**config.mk**
```make
export PLATFORM = ihp-sg13g2
export DESIGN_NAME = product_accumulator_flat
export DESIGN_NICKNAME = d
export VERILOG_FILES = /design/src/rtl/product_accumulator_if.sv /design/src/rtl/product_accumulator.sv /design/src/flat_wrapper.sv
export SDC_FILE = /design/constraint.sdc
export NUM_CORES = 1
export LEC_CHECK = 0
export BUFFER_PORTS_ARGS = -buffer_cell sg13g2_buf_2
export CAP_MARGIN = 20
export CELL_PAD_IN_SITES_DETAIL_PLACEMENT = 0
export CELL_PAD_IN_SITES_GLOBAL_PLACEMENT = 1
export CORE_ASPECT_RATIO = 0.6
export CORE_MARGIN = 20
export CORE_UTILIZATION = 40
export DETAILED_ROUTE_END_ITERATION = 8
export GPL_ROUTABILITY_DRIVEN = 1
export HOLD_SLACK_MARGIN = 0.1
export PLACE_DENSITY_LB_ADDON = 0.1
export SLEW_MARGIN = 20
export SYNTH_ARGS = -nofsm -noshare
export SYNTH_HDL_FRONTEND = slang
export SYNTH_SLANG_ARGS = --single-unit
```
**constraint.sdc**
```tcl
create_clock -name Clk -period 1.2 [get_ports Clk]
set_input_delay 0.18 -clock Clk [delete_from_list [all_inputs] [get_ports Clk]]
set_output_delay 0.18 -clock Clk [all_outputs]
set_load 0.1 [all_outputs]
```
**src/rtl/product_accumulator_if.sv**
```systemverilog
// ---------------------------------------------------------------------------
// product_accumulator_if : product-in / block-sum-out handshake bundle
// Rev 1.0
// ---------------------------------------------------------------------------
`default_nettype none

interface product_accumulator_if #(
  parameter int PRODUCT_WIDTH = 4,
  parameter int ACC_WIDTH     = 8
);
  logic                     Clear_In;
  logic [PRODUCT_WIDTH-1:0] Product_In;
  logic                     Product_Valid_In;
  logic                     Product_Ready_Out;
  logic [ACC_WIDTH-1:0]     Sum_Out;
  logic                     Sum_Valid_Out;
  logic                     Sum_Ready_In;
  logic                     Sum_Saturated_Out;
  logic [7:0]               Count_Out;

  modport slave (
    input  Clear_In, Product_In, Product_Valid_In, Sum_Ready_In,
    output Product_Ready_Out, Sum_Out, Sum_Valid_Out, Sum_Saturated_Out, Count_Out
  );

  modport master (
    output Clear_In, Product_In, Product_Valid_In, Sum_Ready_In,
    input  Product_Ready_Out, Sum_Out, Sum_Valid_Out, Sum_Saturated_Out, Count_Out
  );
endinterface

`default_nettype wire

```
**src/rtl/product_accumulator.sv**
```systemverilog
// ---------------------------------------------------------------------------
// product_accumulator : saturating sum of each block of COUNT products
// Rev 1.0
// ---------------------------------------------------------------------------
`default_nettype none

module product_accumulator #(
  parameter int PRODUCT_WIDTH = 4,
  parameter int COUNT         = 4,
  parameter int ACC_WIDTH     = 8
) (
  input  logic                  Clk,
  input  logic                  Reset_n,
  product_accumulator_if.slave  bus
);

  localparam logic [0:0] ST_ACCUM = 1'b0;
  localparam logic [0:0] ST_HOLD  = 1'b1;
  localparam int         SUM_W    = ((ACC_WIDTH > PRODUCT_WIDTH) ? ACC_WIDTH : PRODUCT_WIDTH) + 1;
  localparam logic [7:0] LAST_IDX = 8'(COUNT - 1);

  logic [0:0]           state_q, state_d;
  logic [ACC_WIDTH-1:0] acc_q, acc_d;
  logic [7:0]           count_q, count_d;
  logic                 sat_q, sat_d;
  logic [ACC_WIDTH-1:0] sum_q, sum_d;
  logic                 sum_valid_q, sum_valid_d;
  logic                 sum_sat_q, sum_sat_d;

  logic [SUM_W-1:0]     w_sum_ext;
  logic                 w_overflow;
  logic [ACC_WIDTH-1:0] w_sum_sat;

  // Wide enough that neither operand is truncated before the overflow test
  assign w_sum_ext  = SUM_W'(acc_q) + SUM_W'(bus.Product_In);
  assign w_overflow = w_sum_ext > SUM_W'({ACC_WIDTH{1'b1}});
  assign w_sum_sat  = w_overflow ? {ACC_WIDTH{1'b1}} : w_sum_ext[ACC_WIDTH-1:0];

  always_comb begin
    state_d     = state_q;
    acc_d       = acc_q;
    count_d     = count_q;
    sat_d       = sat_q;
    sum_d       = sum_q;
    sum_valid_d = sum_valid_q;
    sum_sat_d   = sum_sat_q;

    if (bus.Clear_In) begin
      state_d     = ST_ACCUM;
      acc_d       = '0;
      count_d     = '0;
      sat_d       = 1'b0;
      sum_valid_d = 1'b0;
      sum_sat_d   = 1'b0;
    end else begin
      case (state_q)
        ST_ACCUM: begin
          if (bus.Product_Valid_In) begin
            if (count_q == LAST_IDX) begin
              sum_d       = w_sum_sat;
              sum_sat_d   = sat_q | w_overflow;
              sum_valid_d = 1'b1;
              acc_d       = '0;
              count_d     = '0;
              sat_d       = 1'b0;
              state_d     = ST_HOLD;
            end else begin
              acc_d   = w_sum_sat;
              count_d = count_q + 8'd1;
              sat_d   = sat_q | w_overflow;
            end
          end
        end
        ST_HOLD: begin
          // Sum_Out deliberately keeps its value after the handshake
          if (sum_valid_q && bus.Sum_Ready_In) begin
            sum_valid_d = 1'b0;
            state_d     = ST_ACCUM;
          end
        end
        default: state_d = ST_ACCUM;
      endcase
    end
  end

  always_ff @(posedge Clk or negedge Reset_n) begin
    if (!Reset_n) begin
      state_q     <= ST_ACCUM;
      acc_q       <= '0;
      count_q     <= '0;
      sat_q       <= 1'b0;
      sum_q       <= '0;
      sum_valid_q <= 1'b0;
      sum_sat_q   <= 1'b0;
    end else begin
      state_q     <= state_d;
      acc_q       <= acc_d;
      count_q     <= count_d;
      sat_q       <= sat_d;
      sum_q       <= sum_d;
      sum_valid_q <= sum_valid_d;
      sum_sat_q   <= sum_sat_d;
    end
  end

  assign bus.Product_Ready_Out = (state_q == ST_ACCUM);
  assign bus.Sum_Out           = sum_q;
  assign bus.Sum_Valid_Out     = sum_valid_q;
  assign bus.Sum_Saturated_Out = sum_sat_q;
  assign bus.Count_Out         = count_q;

endmodule

`default_nettype wire

```
**src/flat_wrapper.sv**
```systemverilog
// flat-port wrapper written by rule: the top's interface ports become plain ports
module product_accumulator_flat 
#(
  parameter int PRODUCT_WIDTH = 4,
  parameter int COUNT         = 4,
  parameter int ACC_WIDTH     = 8
)
  (Clk, Reset_n, bus_Clear_In, bus_Product_In, bus_Product_Valid_In, bus_Sum_Ready_In, bus_Product_Ready_Out, bus_Sum_Out, bus_Sum_Valid_Out, bus_Sum_Saturated_Out, bus_Count_Out);
  product_accumulator_if #(.PRODUCT_WIDTH(PRODUCT_WIDTH), .ACC_WIDTH(ACC_WIDTH)) bus_i ();
  input  logic Clk;
  input  logic Reset_n;
  input wire logic [$bits(bus_i.Clear_In)-1:0] bus_Clear_In;
  input wire logic [$bits(bus_i.Product_In)-1:0] bus_Product_In;
  input wire logic [$bits(bus_i.Product_Valid_In)-1:0] bus_Product_Valid_In;
  input wire logic [$bits(bus_i.Sum_Ready_In)-1:0] bus_Sum_Ready_In;
  output wire logic [$bits(bus_i.Product_Ready_Out)-1:0] bus_Product_Ready_Out;
  output wire logic [$bits(bus_i.Sum_Out)-1:0] bus_Sum_Out;
  output wire logic [$bits(bus_i.Sum_Valid_Out)-1:0] bus_Sum_Valid_Out;
  output wire logic [$bits(bus_i.Sum_Saturated_Out)-1:0] bus_Sum_Saturated_Out;
  output wire logic [$bits(bus_i.Count_Out)-1:0] bus_Count_Out;
  assign bus_i.Clear_In = bus_Clear_In;
  assign bus_i.Product_In = bus_Product_In;
  assign bus_i.Product_Valid_In = bus_Product_Valid_In;
  assign bus_i.Sum_Ready_In = bus_Sum_Ready_In;
  assign bus_Product_Ready_Out = bus_i.Product_Ready_Out;
  assign bus_Sum_Out = bus_i.Sum_Out;
  assign bus_Sum_Valid_Out = bus_i.Sum_Valid_Out;
  assign bus_Sum_Saturated_Out = bus_i.Sum_Saturated_Out;
  assign bus_Count_Out = bus_i.Count_Out;
  product_accumulator #(.PRODUCT_WIDTH(PRODUCT_WIDTH), .COUNT(COUNT), .ACC_WIDTH(ACC_WIDTH)) u_core (.Clk(Clk), .Reset_n(Reset_n), .bus(bus_i));
endmodule
```
==> results of run 1 <==
==> worst max-delay path by stage <==
stage	from	end	slack (ps)
6_report	u_core.acc_q[1]	u_core.acc_q[5]	10
5_1_grt	u_core.acc_q[1]	u_core.acc_q[5]	-60
4_1_cts	u_core.acc_q[1]	u_core.acc_q[5]	2
3_5_place_dp	bus_Product_In[1]	u_core.acc_q[5]	-40
3_3_place_gp	bus_Product_In[1]	u_core.acc_q[5]	40
2_1_floorplan	u_core.bus.Count_Out[3]	u_core.bus.Sum_Out[3]	-0.1
==> worst register-to-register path, stage by stage (launching register included) <==
cell and delay, ps:
sg13g2_dfrbpq_2 210, sg13g2_a22oi_1 110, sg13g2_nor3_2 160, sg13g2_o21ai_1 80
sg13g2_buf_2 110, sg13g2_nand2_2 70, sg13g2_buf_8 80, sg13g2_nand3_1 80
sg13g2_a221oi_1 150
==> layer usage <==
metal | global-route usage, % | vias up
Metal1 | - | 738
Metal2 | 11.1 | 614
Metal3 | 9.30 | 14
Metal4 | 0 | 0
Metal5 | 0 | -
==> flip-flops by register name, summed over array words and instances (netlist names) <==
| name | flops |
|---|---|
| u_core.acc_q | 8 |
| u_core.bus.Count_Out | 8 |
| u_core.bus.Sum_Out | 8 |
| u_core.bus.Sum_Saturated_Out | 1 |
| u_core.bus.Sum_Valid_Out | 1 |
| u_core.sat_q | 1 |
| u_core.state_q | 1 |
==> placed cells by master, fill, tap and decap left out, drive strengths merged <==
| cell | synthesis | layout |
|---|---|---|
| nand2b | 6 | 6 |
| a21oi | 15 | 15 |
| nor2b | 4 | 4 |
| nor3 | 6 | 6 |
| a22oi | 3 | 3 |
| a221oi | 2 | 2 |
| nor2 | 20 | 20 |
| nor4 | 1 | 1 |
| inv | 13 | 13 |
| o21ai | 18 | 18 |
| buf | 4 | 72 |
| xor2 | 5 | 5 |
| nand2 | 17 | 17 |
| dfrbpq | 28 | 28 |
| mux2 | 2 | 2 |
| and2 | 5 | 5 |
| nand3b | 1 | 1 |
| xnor2 | 6 | 6 |
| or2 | 4 | 4 |
| or4 | 2 | 2 |
| and4 | 1 | 1 |
| nand4 | 4 | 4 |
| nand3 | 4 | 4 |
==> power by group <==
part	internal (uW)	switching, uW
registers	1350	31.8
clock network	183	203
logic	121	341
total	1660	575
==> area by class of cell <==
type,count,area (sq um)
fillers,380,3010
flip-flops and latches,28,1390
multi-input cells,126,1260
repair buffers,64,593
clock buffers,8,94.3
inverters,13,70.8
==> logic make-up (layout without fill, tap and decap cells) <==
kind of cell | Yosys count | after routing
and+or+nand+nor | 75 | 75
AOI/OAI and AO/OA | 38 | 38
DFF | 28 | 28
buffers and inverters | 17 | 85
xor gates and xnor gates | 11 | 11
muxes | 2 | 2
==> repair_timing <==
action	CTS	global route
setup buffers	0	8
setup endpoints to repair	1	17
pin swaps	1	11
resized for setup	0	12
==> cells in the mapped netlist <==
master and count:
sg13g2_dfrbpq_1 28, sg13g2_nor2_1 20, sg13g2_o21ai_1 18, sg13g2_nand2_1 15
sg13g2_a21oi_1 14, sg13g2_inv_1 13, sg13g2_nand2b_1 6, sg13g2_xnor2_1 6
sg13g2_and2_1 5, sg13g2_nor3_1 5, sg13g2_xor2_1 5, sg13g2_nand3_1 4
sg13g2_nand4_1 4, sg13g2_nor2b_1 4, sg13g2_a22oi_1 3, sg13g2_or2_1 3
sg13g2_a221oi_1 2, sg13g2_buf_1 2, sg13g2_mux2_1 2, sg13g2_nand2_2 2
sg13g2_a21oi_2 1, sg13g2_and4_2 1, sg13g2_buf_2 1, sg13g2_buf_8 1
sg13g2_nand3b_1 1, sg13g2_nor3_2 1, sg13g2_nor4_2 1, sg13g2_or2_2 1
sg13g2_or4_1 1, sg13g2_or4_2 1
==> metrics by stage <==
stage	hold slack, ps	setup WS, ps	setup TNS [ps]	utilization [%]
after global routing	161	-56.3	-240	53.0
after CTS	153	1.69	0	51.1
final	161	11.5	0	53.0
after detailed placement	276	-42.7	-42.7	49.6
after global placement	272	43.4	0	49.6
after floorplan	271	-0.132	-0.132	-
==> impl_metrics.prom, run 1 <==
# TYPE chip_impl_metric gauge
chip_impl_metric{name="power.density",unit="nW/um^2"} 656
chip_impl_info{name="crit_chain",value="a22oi_1 -> nor3_2 -> o21ai_1 -> buf_2 -> nand2_2 -> buf_8 -> nand3_1 -> a221oi_1"} 1
chip_impl_info{name="synth_comb_area_leader",value="simple AND/OR/NAND/NOR gates"} 1
chip_impl_metric{name="power.leakage",unit="uW"} 0.204
chip_impl_metric{name="numCtsBuffers",unit=""} 5
chip_impl_metric{name="fp.dieH",unit="um"} 104
chip_impl_metric{name="dp_cells",unit=""} 223
chip_impl_metric{name="synth.top_cell.area_share",unit="%"} 50.3
chip_impl_info{name="end_kind",value="flop"} 1
chip_impl_info{name="route.top_layer_used",value="Metal4"} 1
chip_impl_metric{name="detail-route-antenna-nets",unit=""} 0
chip_impl_metric{name="routed_wl",unit="um"} 5540
chip_impl_info{name="clock-root-buffer",value="sg13g2_buf_4"} 1
chip_impl_metric{name="clk_pin_slew_worst_paths",unit="ps"} 50
chip_impl_metric{name="synth_compound_area_share",unit="%"} 13.4
chip_impl_metric{name="share_of_synthesized_area_spent_on_multiplexers",unit="%"} 1.33
chip_impl_metric{name="htree_num_levels",unit=""} 2
chip_impl_info{name="synth_top_cells_by_area",value="sg13g2_dfrbpq_1, sg13g2_o21ai_1, sg13g2_nor2_1, sg13g2_a21oi_1, sg13g2_nand2_1"} 1
chip_impl_metric{name="fp.coreArea",unit="sq um"} 6420
chip_impl_metric{name="timing.final.crit_period",unit="ps"} 1190
chip_impl_metric{name="achievable-frequency",unit="GHz"} 0.841
chip_impl_metric{name="firstDrtPassIters",unit=""} 4
chip_impl_metric{name="synth_xor_area_share",unit="%"} 5.86
chip_impl_metric{name="via_count",unit=""} 1366
chip_impl_metric{name="cts_num_sinks",unit=""} 28
chip_impl_metric{name="final_area",unit="sq um"} 3400
chip_impl_metric{name="grt_pass1_vias",unit=""} 1440
chip_impl_metric{name="critPathArrivalTime",unit="ps"} 1240
chip_impl_info{name="cpMaxStageDelayCell",value="sg13g2_dfrbpq_2"} 1
chip_impl_metric{name="grt_first_pass_wirelength",unit="um"} 8860
chip_impl_info{name="critPathTopFamily",value="compound AO/OA/AOI/OAI gates"} 1
chip_impl_metric{name="drc_errors",unit=""} 0
chip_impl_metric{name="finalCritPeriodShare",unit="%"} 99.0
chip_impl_metric{name="hold-path-cell-count",unit=""} 2
chip_impl_info{name="crit-reg2reg-capture",value="u_core.acc_q[5]"} 1
chip_impl_metric{name="yosysUniqueCellTypes",unit=""} 30
chip_impl_info{name="netlist.top_cell.by_area",value="sg13g2_dfrbpq_1"} 1
chip_impl_info{name="hold_start",value="bus_Clear_In"} 1
chip_impl_metric{name="share_of_post_route_cells_with_drive_strength_above_1",unit="%"} 26.4
chip_impl_metric{name="detailedRoute.firstIterationViolations",unit=""} 44
chip_impl_metric{name="dr_wl_metal4",unit="um"} 28
chip_impl_metric{name="number_of_max_fanout_violations_in_the_final_report",unit=""} 0
chip_impl_info{name="setup_repair_after_global_routing_missed_its_margin",value="true"} 1
chip_impl_metric{name="synth-simple-area-share",unit="%"} 24.7
chip_impl_metric{name="grt_overflow",unit=""} 0
chip_impl_metric{name="taps_inserted",unit=""} 0
chip_impl_metric{name="detailed_place_hpwl",unit="um"} 4310
chip_impl_metric{name="routedLengthmetal2",unit="um"} 2720
chip_impl_metric{name="critical_path.max_stage_delay",unit="ps"} 210
chip_impl_metric{name="finalPower",unit="uW"} 2230
chip_impl_info{name="path_class",value="reg2reg"} 1
chip_impl_info{name="worstHoldEndpoint",value="u_core.bus.Count_Out[0]"} 1
chip_impl_metric{name="post_dp_cell_area",unit="sq um"} 3180
chip_impl_metric{name="initial_core_util",unit="%"} 42.5
chip_impl_metric{name="via_to_cell_ratio",unit=""} 5.72
chip_impl_info{name="timing.rr.start",value="u_core.acc_q[1]"} 1
chip_impl_metric{name="avgRoutedWirePerCell",unit="um"} 23.2
chip_impl_metric{name="finalWeightedCongestion",unit=""} 0.476
chip_impl_info{name="clock_tree_from_tritoncts",value="built"} 1
chip_impl_metric{name="layout.nets",unit=""} 247
chip_impl_metric{name="core.rowCount",unit=""} 16
chip_impl_metric{name="postSynthRegisterBits",unit=""} 28
chip_impl_metric{name="final_cell_count_no_fill",unit=""} 239
chip_impl_metric{name="portBuffers",unit=""} 27
chip_impl_metric{name="regToRegSetupSlack",unit="ps"} 10
chip_impl_metric{name="netlist_instances",unit=""} 171
chip_impl_metric{name="maximum_vdd_drop",unit="V"} 0.00689
chip_impl_metric{name="worst-r2r-cell-count",unit=""} 8
chip_impl_metric{name="max-clock-path-buffers",unit=""} 2
chip_impl_metric{name="timing.final.setup_violations",unit=""} 0
chip_impl_metric{name="final_report_max_slew_violation_count",unit=""} 0
chip_impl_metric{name="die_width",unit="um"} 147
chip_impl_info{name="min_path_type",value="in2reg"} 1
chip_impl_metric{name="synthesis.nets",unit=""} 180
chip_impl_metric{name="areaGrowthSynthToFinish",unit="%"} 24.8
chip_impl_metric{name="drv.max_cap_violation_count",unit=""} 0
chip_impl_info{name="crit_path_start_kind",value="flop"} 1
chip_impl_metric{name="die-area",unit="sq um"} 15200
chip_impl_metric{name="number_of_warnings_issued_by_yosys",unit=""} 1
chip_impl_metric{name="cts-hold-fix-buffers",unit=""} 0
chip_impl_metric{name="timing.final.hold_violations",unit=""} 0
chip_impl_metric{name="synth_seq_area_share",unit="%"} 50.3
chip_impl_metric{name="grt_antenna_before_repair",unit=""} 0
chip_impl_metric{name="cp.required",unit="ps"} 1260
chip_impl_metric{name="routed_length_on_metal3",unit="um"} 2790
chip_impl_metric{name="worst_pin_slew",unit="ps"} 217
chip_impl_metric{name="number_of_buffer_and_inverter_stages_on_the_critical_path",unit=""} 2
chip_impl_metric{name="pin_count_of_the_biggest_net_entering_global_routing",unit=""} 9
chip_impl_metric{name="worstSkewPairLatency",unit="ps"} 190
chip_impl_metric{name="grt_use_total",unit="%"} 5.04
chip_impl_metric{name="worst-path-max-fanout",unit=""} 6
chip_impl_metric{name="synthesized_cell_area",unit="sq um"} 2730
chip_impl_metric{name="timing.critical_path.depth",unit=""} 8
chip_impl_info{name="result_of_the_run",value="completed"} 1
chip_impl_metric{name="clock-skew-final",unit="ps"} 4.07
chip_impl_metric{name="maxSlewHeadroom",unit="%"} 91.4
chip_impl_metric{name="top_level_pins",unit=""} 28
chip_impl_metric{name="post_synth.cell_area_avg",unit="sq um"} 15.9
chip_impl_metric{name="antenna_cells",unit=""} 0
No activity file was read; power rests on OpenSTA's default activity.
==> inputs of run 2 (changes only) <==
--- a/constraint.sdc
+++ b/constraint.sdc
@@ -3,2 +3,2 @@
 set_output_delay 0.18 -clock Clk [all_outputs]
-set_load 0.1 [all_outputs]
+set_load 0.02 [all_outputs]
==> impl_metrics.prom, run 2 (synthesis gave the netlist of run 1 again) <==
# TYPE chip_impl_metric gauge
chip_impl_metric{name="avgRoutedWirePerCell",unit="um"} 23.6
chip_impl_metric{name="areaGrowthSynthToFinish",unit="%"} 25.2
chip_impl_metric{name="die_width",unit="um"} 147
chip_impl_info{name="timing.rr.start",value="u_core.acc_q[1]"} 1
chip_impl_metric{name="dr_wl_metal4",unit="um"} 20
chip_impl_metric{name="pin_count_of_the_biggest_net_entering_global_routing",unit=""} 9
chip_impl_metric{name="initial_core_util",unit="%"} 42.5
chip_impl_metric{name="timing.final.crit_period",unit="ps"} 1150
chip_impl_info{name="crit_path_start_kind",value="flop"} 1
chip_impl_metric{name="drv.max_cap_violation_count",unit=""} 0
chip_impl_metric{name="via_to_cell_ratio",unit=""} 5.83
chip_impl_metric{name="htree_num_levels",unit=""} 2
chip_impl_metric{name="worstSkewPairLatency",unit="ps"} 200
chip_impl_metric{name="detailed_place_hpwl",unit="um"} 4490
chip_impl_metric{name="hold_ws",unit="ps"} 208
chip_impl_metric{name="multi_input_area",unit="sq um"} 1260
chip_impl_metric{name="worst-r2r-cell-count",unit=""} 9
chip_impl_metric{name="routed_length_on_metal3",unit="um"} 3020
chip_impl_metric{name="finalWeightedCongestion",unit=""} 0.473
chip_impl_metric{name="layout.nets",unit=""} 252
chip_impl_metric{name="grt_first_pass_wirelength",unit="um"} 8940
chip_impl_metric{name="antenna_cells",unit=""} 0
chip_impl_metric{name="timing.final.setup_violations",unit=""} 0
chip_impl_metric{name="top_level_pins",unit=""} 28
chip_impl_metric{name="fillCellCount",unit=""} 375
chip_impl_info{name="clock_tree_from_tritoncts",value="built"} 1
chip_impl_metric{name="via_count",unit=""} 1405
chip_impl_metric{name="timing.final.hold_violations",unit=""} 0
chip_impl_metric{name="taps_inserted",unit=""} 0
chip_impl_metric{name="seq_area",unit="sq um"} 1380
chip_impl_metric{name="power.leakage",unit="uW"} 0.202
chip_impl_metric{name="detail-route-antenna-nets",unit=""} 0
chip_impl_metric{name="share_of_post_route_cells_with_drive_strength_above_1",unit="%"} 24.9
chip_impl_metric{name="firstDrtPassIters",unit=""} 4
chip_impl_metric{name="regToRegSetupSlack",unit="ps"} 50
chip_impl_info{name="result_of_the_run",value="completed"} 1
chip_impl_metric{name="final_critical_path_setup_slack",unit="ps"} 46.1
chip_impl_metric{name="grt_pass1_vias",unit=""} 1470
chip_impl_metric{name="grt_overflow",unit=""} 0
chip_impl_metric{name="detailedRoute.firstIterationViolations",unit=""} 71
chip_impl_info{name="crit-reg2reg-capture",value="u_core.bus.Sum_Out[5]"} 1
chip_impl_metric{name="worst-path-max-fanout",unit=""} 6
chip_impl_metric{name="clock-skew-final",unit="ps"} 7.11
chip_impl_metric{name="cts_num_sinks",unit=""} 28
chip_impl_metric{name="fp.coreArea",unit="sq um"} 6420
chip_impl_metric{name="drc_errors",unit=""} 0
chip_impl_metric{name="die-area",unit="sq um"} 15200
chip_impl_metric{name="numCtsBuffers",unit=""} 5
chip_impl_metric{name="worst_pin_slew",unit="ps"} 234
chip_impl_metric{name="maxSlewHeadroom",unit="%"} 90.7
chip_impl_metric{name="routed_wl",unit="um"} 5690
chip_impl_info{name="worstHoldEndpoint",value="u_core.state_q"} 1
chip_impl_metric{name="power.density",unit="nW/um^2"} 592
chip_impl_metric{name="cp.required",unit="ps"} 1270
chip_impl_info{name="min_path_type",value="in2reg"} 1
chip_impl_info{name="hold_start",value="bus_Sum_Ready_In"} 1
chip_impl_info{name="top_library_cells_by_usage_in_the_layout_fill_and_taps_aside",value="sg13g2_buf_2, sg13g2_buf_1, sg13g2_dfrbpq_1"} 1
chip_impl_metric{name="worst_slack_placed",unit="ps"} -14.5
chip_impl_metric{name="final_report_max_slew_violation_count",unit=""} 0
chip_impl_metric{name="utilization",unit="%"} 53.2
chip_impl_metric{name="finalCritPeriodShare",unit="%"} 96.2
chip_impl_metric{name="achievable-frequency",unit="GHz"} 0.867
chip_impl_metric{name="portBuffers",unit=""} 27
chip_impl_metric{name="critPathArrivalTime",unit="ps"} 1230
chip_impl_metric{name="number_of_max_fanout_violations_in_the_final_report",unit=""} 0
chip_impl_metric{name="max-clock-path-buffers",unit=""} 2
chip_impl_metric{name="hold-path-cell-count",unit=""} 3
chip_impl_metric{name="grt_antenna_before_repair",unit=""} 0
chip_impl_metric{name="fp.dieH",unit="um"} 104
chip_impl_metric{name="grt_use_total",unit="%"} 5.22
chip_impl_metric{name="maximum_vdd_drop",unit="V"} 0.00488
chip_impl_metric{name="routedLengthmetal2",unit="um"} 2650
chip_impl_metric{name="final_cell_count_no_fill",unit=""} 241
chip_impl_info{name="path_class",value="reg2reg"} 1
chip_impl_info{name="route.top_layer_used",value="Metal4"} 1
chip_impl_metric{name="tns",unit="ps"} 0
chip_impl_metric{name="clk_pin_slew_worst_paths",unit="ps"} 50
chip_impl_info{name="end_kind",value="flop"} 1
chip_impl_metric{name="core.rowCount",unit=""} 16
chip_impl_metric{name="dp_cells",unit=""} 229
chip_impl_info{name="clock-root-buffer",value="sg13g2_buf_4"} 1
chip_impl_info{name="setup_repair_after_global_routing_missed_its_margin",value="true"} 1
run 2: cell count changes in the layout (fill, tap and decap cells not counted), moves of 2 or more:
cell	before	now
sg13g2_dfrbpq_1	20	25
sg13g2_dfrbpq_2	8	3
sg13g2_buf_1	29	31
sg13g2_buf_4	8	10
run 2: per-layer routing:
metal | up-vias | GRT usage, %
Metal1 | 744 | -
Metal5 | - | 0
Metal2 | 649 | 11.0
Metal3 | 12 | 9.99
Metal4 | 0 | 0
run 2: repair_timing:
item / in CTS / in global routing
setup endpoints to repair: 0 / 18
setup buffers: 0 / 8
resized for setup: 0 / 16
hold buffers: 0 / 0
endpoints found under the hold margin: 0 / 0
run 2: through the flow:
stage / total power [uW] / instance area [sq um]
6_report: 2020 / 3410
4_1_cts: 2020 / 3270
3_3_place_gp: 1670 / 3200
3_5_place_dp: 1670 / 3200
2_1_floorplan: 1540 / 2730
5_1_grt: 2090 / 3410
run 2: area by class of cell:
cell class              instances  share of cell area [%]
multi-input cells             126                    37.1
inverters                      13                    2.07
repair buffers                 69                    18.4
clock buffers                   5                    2.13
flip-flops and latches         28                    40.4
run 2: power breakdown:
part / switching [uW] / internal, uW
Clock: 193 / 154
Combinational: 163 / 125
Sequential: 30.6 / 1350
run 2: how the worst max path moves through the flow:
stage                                  startpoint                    end
after global placement       bus_Product_Valid_In        u_core.acc_q[1]
after detailed placement        bus_Product_In[1]        u_core.acc_q[5]
after floorplan           u_core.bus.Count_Out[3]  u_core.bus.Sum_Out[0]
after CTS                 u_core.bus.Count_Out[4]        u_core.acc_q[1]
after global routing              u_core.acc_q[1]        u_core.acc_q[5]
final                             u_core.acc_q[1]  u_core.bus.Sum_Out[5]
run 2: worst max-delay path, cell delays in order, from the launching register on:
cell             delay, ps
sg13g2_dfrbpq_2        200
sg13g2_a22oi_1         120
sg13g2_nor3_2           70
sg13g2_o21ai_1         100
sg13g2_buf_2           130
sg13g2_nand2_2         100
sg13g2_buf_8           100
sg13g2_buf_1            70
sg13g2_a21oi_1         100
sg13g2_a221oi_1         50
==> inputs of run 3 (changes only) <==
Settings changed: ABC_AREA set to 1, CORE_UTILIZATION 40 to 39.
==> impl_metrics.prom, run 3 <==
# TYPE chip_impl_metric gauge
chip_impl_metric{name="worst-path-max-fanout",unit=""} 6
chip_impl_metric{name="grt_antenna_before_repair",unit=""} 0
chip_impl_metric{name="power.leakage",unit="uW"} 0.180
chip_impl_metric{name="maxSlewHeadroom",unit="%"} 90.7
chip_impl_metric{name="clock-skew-final",unit="ps"} 6.21
chip_impl_metric{name="cts-hold-fix-buffers",unit=""} 0
chip_impl_metric{name="taps_inserted",unit=""} 0
chip_impl_metric{name="detail-route-antenna-nets",unit=""} 0
chip_impl_metric{name="htree_num_levels",unit=""} 2
chip_impl_info{name="top_library_cells_by_usage_in_the_layout_fill_and_taps_aside",value="sg13g2_nand2_1, sg13g2_buf_1, sg13g2_buf_2"} 1
chip_impl_info{name="setup_repair_after_global_routing_missed_its_margin",value="true"} 1
chip_impl_metric{name="power.density",unit="nW/um^2"} 610
chip_impl_metric{name="core.rowCount",unit=""} 15
chip_impl_metric{name="post_dp_cell_area",unit="sq um"} 2980
chip_impl_info{name="synth_top_cells_by_area",value="sg13g2_dfrbpq_1, sg13g2_nand2_1, sg13g2_nor2_1, sg13g2_inv_1, sg13g2_xnor2_1"} 1
chip_impl_metric{name="cp.required",unit="ps"} 1270
chip_impl_metric{name="avgRoutedWirePerCell",unit="um"} 22.7
chip_impl_metric{name="max-clock-path-buffers",unit=""} 2
chip_impl_metric{name="finalWeightedCongestion",unit=""} 0.486
chip_impl_info{name="synth_top_cells_by_count",value="sg13g2_nand2_1, sg13g2_dfrbpq_1, sg13g2_inv_1, sg13g2_nor2_1, sg13g2_o21ai_1"} 1
chip_impl_metric{name="worstSkewPairLatency",unit="ps"} 200
chip_impl_metric{name="layout.nets",unit=""} 246
chip_impl_metric{name="critPathArrivalTime",unit="ps"} 1270
chip_impl_info{name="clock_tree_from_tritoncts",value="built"} 1
chip_impl_metric{name="fp.coreArea",unit="sq um"} 5910
chip_impl_metric{name="die-area",unit="sq um"} 14900
chip_impl_metric{name="numCtsBuffers",unit=""} 5
chip_impl_metric{name="antenna_cells",unit=""} 0
chip_impl_metric{name="routed_length_on_metal3",unit="um"} 2660
chip_impl_info{name="result_of_the_run",value="completed"} 1
chip_impl_metric{name="p_comb_share",unit="%"} 12.9
chip_impl_info{name="min_path_type",value="in2async"} 1
chip_impl_info{name="postSynth.topFlopCell",value="sg13g2_dfrbpq_1"} 1
chip_impl_metric{name="dr_wl_metal4",unit="um"} 27
chip_impl_metric{name="maximum_vdd_drop",unit="V"} 0.00778
chip_impl_metric{name="worst-r2r-cell-count",unit=""} 11
chip_impl_info{name="netlist.top_cell.by_area",value="sg13g2_dfrbpq_1"} 1
chip_impl_metric{name="final_cell_count_no_fill",unit=""} 235
chip_impl_metric{name="worst_pin_slew",unit="ps"} 234
chip_impl_metric{name="die_width",unit="um"} 145
chip_impl_info{name="most_common_cell_in_the_netlist",value="sg13g2_nand2_1"} 1
chip_impl_metric{name="synthesis.nets",unit=""} 180
chip_impl_metric{name="synth.top_cell.area_share",unit="%"} 53.5
chip_impl_metric{name="grt_first_pass_wirelength",unit="um"} 8170
chip_impl_metric{name="fillCellCount",unit=""} 349
chip_impl_metric{name="internal-power",unit="uW"} 1600
chip_impl_metric{name="cts_num_sinks",unit=""} 28
chip_impl_metric{name="achievable-frequency",unit="GHz"} 0.834
chip_impl_metric{name="via_to_cell_ratio",unit=""} 5.48
chip_impl_metric{name="detailed_place_hpwl",unit="um"} 4100
chip_impl_metric{name="dp_cells",unit=""} 221
chip_impl_metric{name="portBuffers",unit=""} 27
chip_impl_metric{name="timing.final.crit_period",unit="ps"} 1200
chip_impl_metric{name="netlist_instances",unit=""} 171
chip_impl_metric{name="number_of_max_fanout_violations_in_the_final_report",unit=""} 0
chip_impl_metric{name="areaGrowthSynthToFinish",unit="%"} 26.3
chip_impl_info{name="mostFrequentLayoutCell",value="sg13g2_nand2_1"} 1
chip_impl_metric{name="final_area",unit="sq um"} 3240
chip_impl_metric{name="yosysUniqueCellTypes",unit=""} 20
chip_impl_metric{name="routedLengthmetal2",unit="um"} 2630
chip_impl_metric{name="finalCritPeriodShare",unit="%"} 99.9
chip_impl_metric{name="via_count",unit=""} 1288
chip_impl_metric{name="clkPwrFrac",unit="%"} 17.6
chip_impl_metric{name="fp.dieH",unit="um"} 103
chip_impl_metric{name="post_synth.cell_area_avg",unit="sq um"} 15.0
chip_impl_metric{name="sequential_cell_fraction_of_total_power",unit="%"} 69.5
chip_impl_info{name="end_kind",value="flop"} 1
chip_impl_metric{name="final_report_max_slew_violation_count",unit=""} 0
chip_impl_info{name="crit_path_start_kind",value="flop"} 1
chip_impl_metric{name="grt_use_total",unit="%"} 4.87
chip_impl_metric{name="grt_overflow",unit=""} 0
chip_impl_metric{name="timing.final.setup_violations",unit=""} 0
chip_impl_metric{name="pin_count_of_the_biggest_net_entering_global_routing",unit=""} 9
chip_impl_metric{name="synthesized_cell_area",unit="sq um"} 2560
chip_impl_info{name="path_class",value="reg2reg"} 1
chip_impl_metric{name="timing.final.hold_violations",unit=""} 0
chip_impl_metric{name="routed_wl",unit="um"} 5330
chip_impl_metric{name="share_of_post_route_cells_with_drive_strength_above_1",unit="%"} 30.6
chip_impl_info{name="clock-root-buffer",value="sg13g2_buf_4"} 1
chip_impl_metric{name="firstDrtPassIters",unit=""} 4
chip_impl_metric{name="detailedRoute.firstIterationViolations",unit=""} 70
chip_impl_metric{name="switching_share",unit="%"} 18.8
chip_impl_metric{name="drv.max_cap_violation_count",unit=""} 0
chip_impl_metric{name="utilization",unit="%"} 54.8
chip_impl_metric{name="clk_pin_slew_worst_paths",unit="ps"} 50
chip_impl_metric{name="postSynthRegisterBits",unit=""} 28
chip_impl_metric{name="number_of_warnings_issued_by_yosys",unit=""} 1
chip_impl_metric{name="drc_errors",unit=""} 0
chip_impl_metric{name="top_level_pins",unit=""} 28
chip_impl_metric{name="grt_pass1_vias",unit=""} 1371
chip_impl_metric{name="initial_core_util",unit="%"} 43.4
chip_impl_metric{name="p_switching",unit="uW"} 372
chip_impl_metric{name="finalPower",unit="uW"} 1970
chip_impl_metric{name="synth_seq_area_share",unit="%"} 53.5
==> run 3: path summary, 6_finish.rpt <==
check | slack [ps] | to | from
max in group asynchronous | 690 | u_core.state_q | Reset_n
worst max register to register | 2 | u_core.sat_q | u_core.acc_q[0]
worst max-delay path | 2 | u_core.sat_q | u_core.acc_q[0]
worst min-delay path | 210 | u_core.bus.Count_Out[6] | Reset_n
min in group Clk | 240 | u_core.state_q | bus_Sum_Ready_In
worst min register to register | 290 | u_core.bus.Sum_Out[7] | u_core.bus.Sum_Out[7]
==> run 3: final cells by class <==
type / instances / area, sq um / area share (%)
multi-input cells: 123 / 1170 / 36.0
repair buffers: 61 / 519 / 16.0
inverters: 18 / 105 / 3.25
clock buffers: 5 / 72.6 / 2.24
flip-flops and latches: 28 / 1380 / 42.5
==> run 3: power by group through the flow <==
stage | registers, uW | clock network, uW | logic [uW]
floorplan | 1410 | 0 | 106
global placement | 1390 | 0 | 229
detailed placement | 1390 | 0 | 234
CTS | 1370 | 361 | 234
global route | 1380 | 388 | 285
finish | 1370 | 347 | 254
==> run 3: cell families (layout without fill, tap and decap cells) <==
family | Yosys count | in the layout | synth area share (%)
DFF | 28 | 28 | 53.5
xor gates and xnor gates | 8 | 8 | 4.53
and+or+nand+nor | 100 | 100 | 32.2
buffers and inverters | 20 | 84 | 4.46
AOI/OAI and AO/OA | 15 | 15 | 5.31
==> run 3: worst max-delay path, cell delays in order, from the launching register on <==
cell             delay, ps
sg13g2_dfrbpq_2        210
sg13g2_nand2_2          50
sg13g2_o21ai_1         120
sg13g2_nand2_1          90
sg13g2_nand2_2          50
sg13g2_nand2_2          60
sg13g2_nand2_2          50
sg13g2_nand2_2          70
sg13g2_nor2_2           80
sg13g2_nand2b_2        130
sg13g2_nand2b_2         60
sg13g2_nor2b_1         100
==> run 3: timing repair <==
action,in CTS,in global routing
setup buffers,0,9
pin swaps,0,8
setup endpoints to repair,5,22
gates resized for setup,1,27
==> run 3: per-layer routing <==
metal   share of wire (%)  up-vias  track usage, %
Metal1                  -      690               -
Metal2                 49      589            10.6
Metal3                 50        9            9.06
Metal4               0.51        0               0
Metal5                  0        -               0
==> run 3: stage by stage <==
step	setup WS (ps)	hold slack [ps]	setup TNS, ps
finish	1.66	209	0
global route	-106	206	-1530
CTS	11.7	207	0
detailed placement	-10.7	282	-39.5
global placement	16.3	281	0
floorplan	94.0	277	0
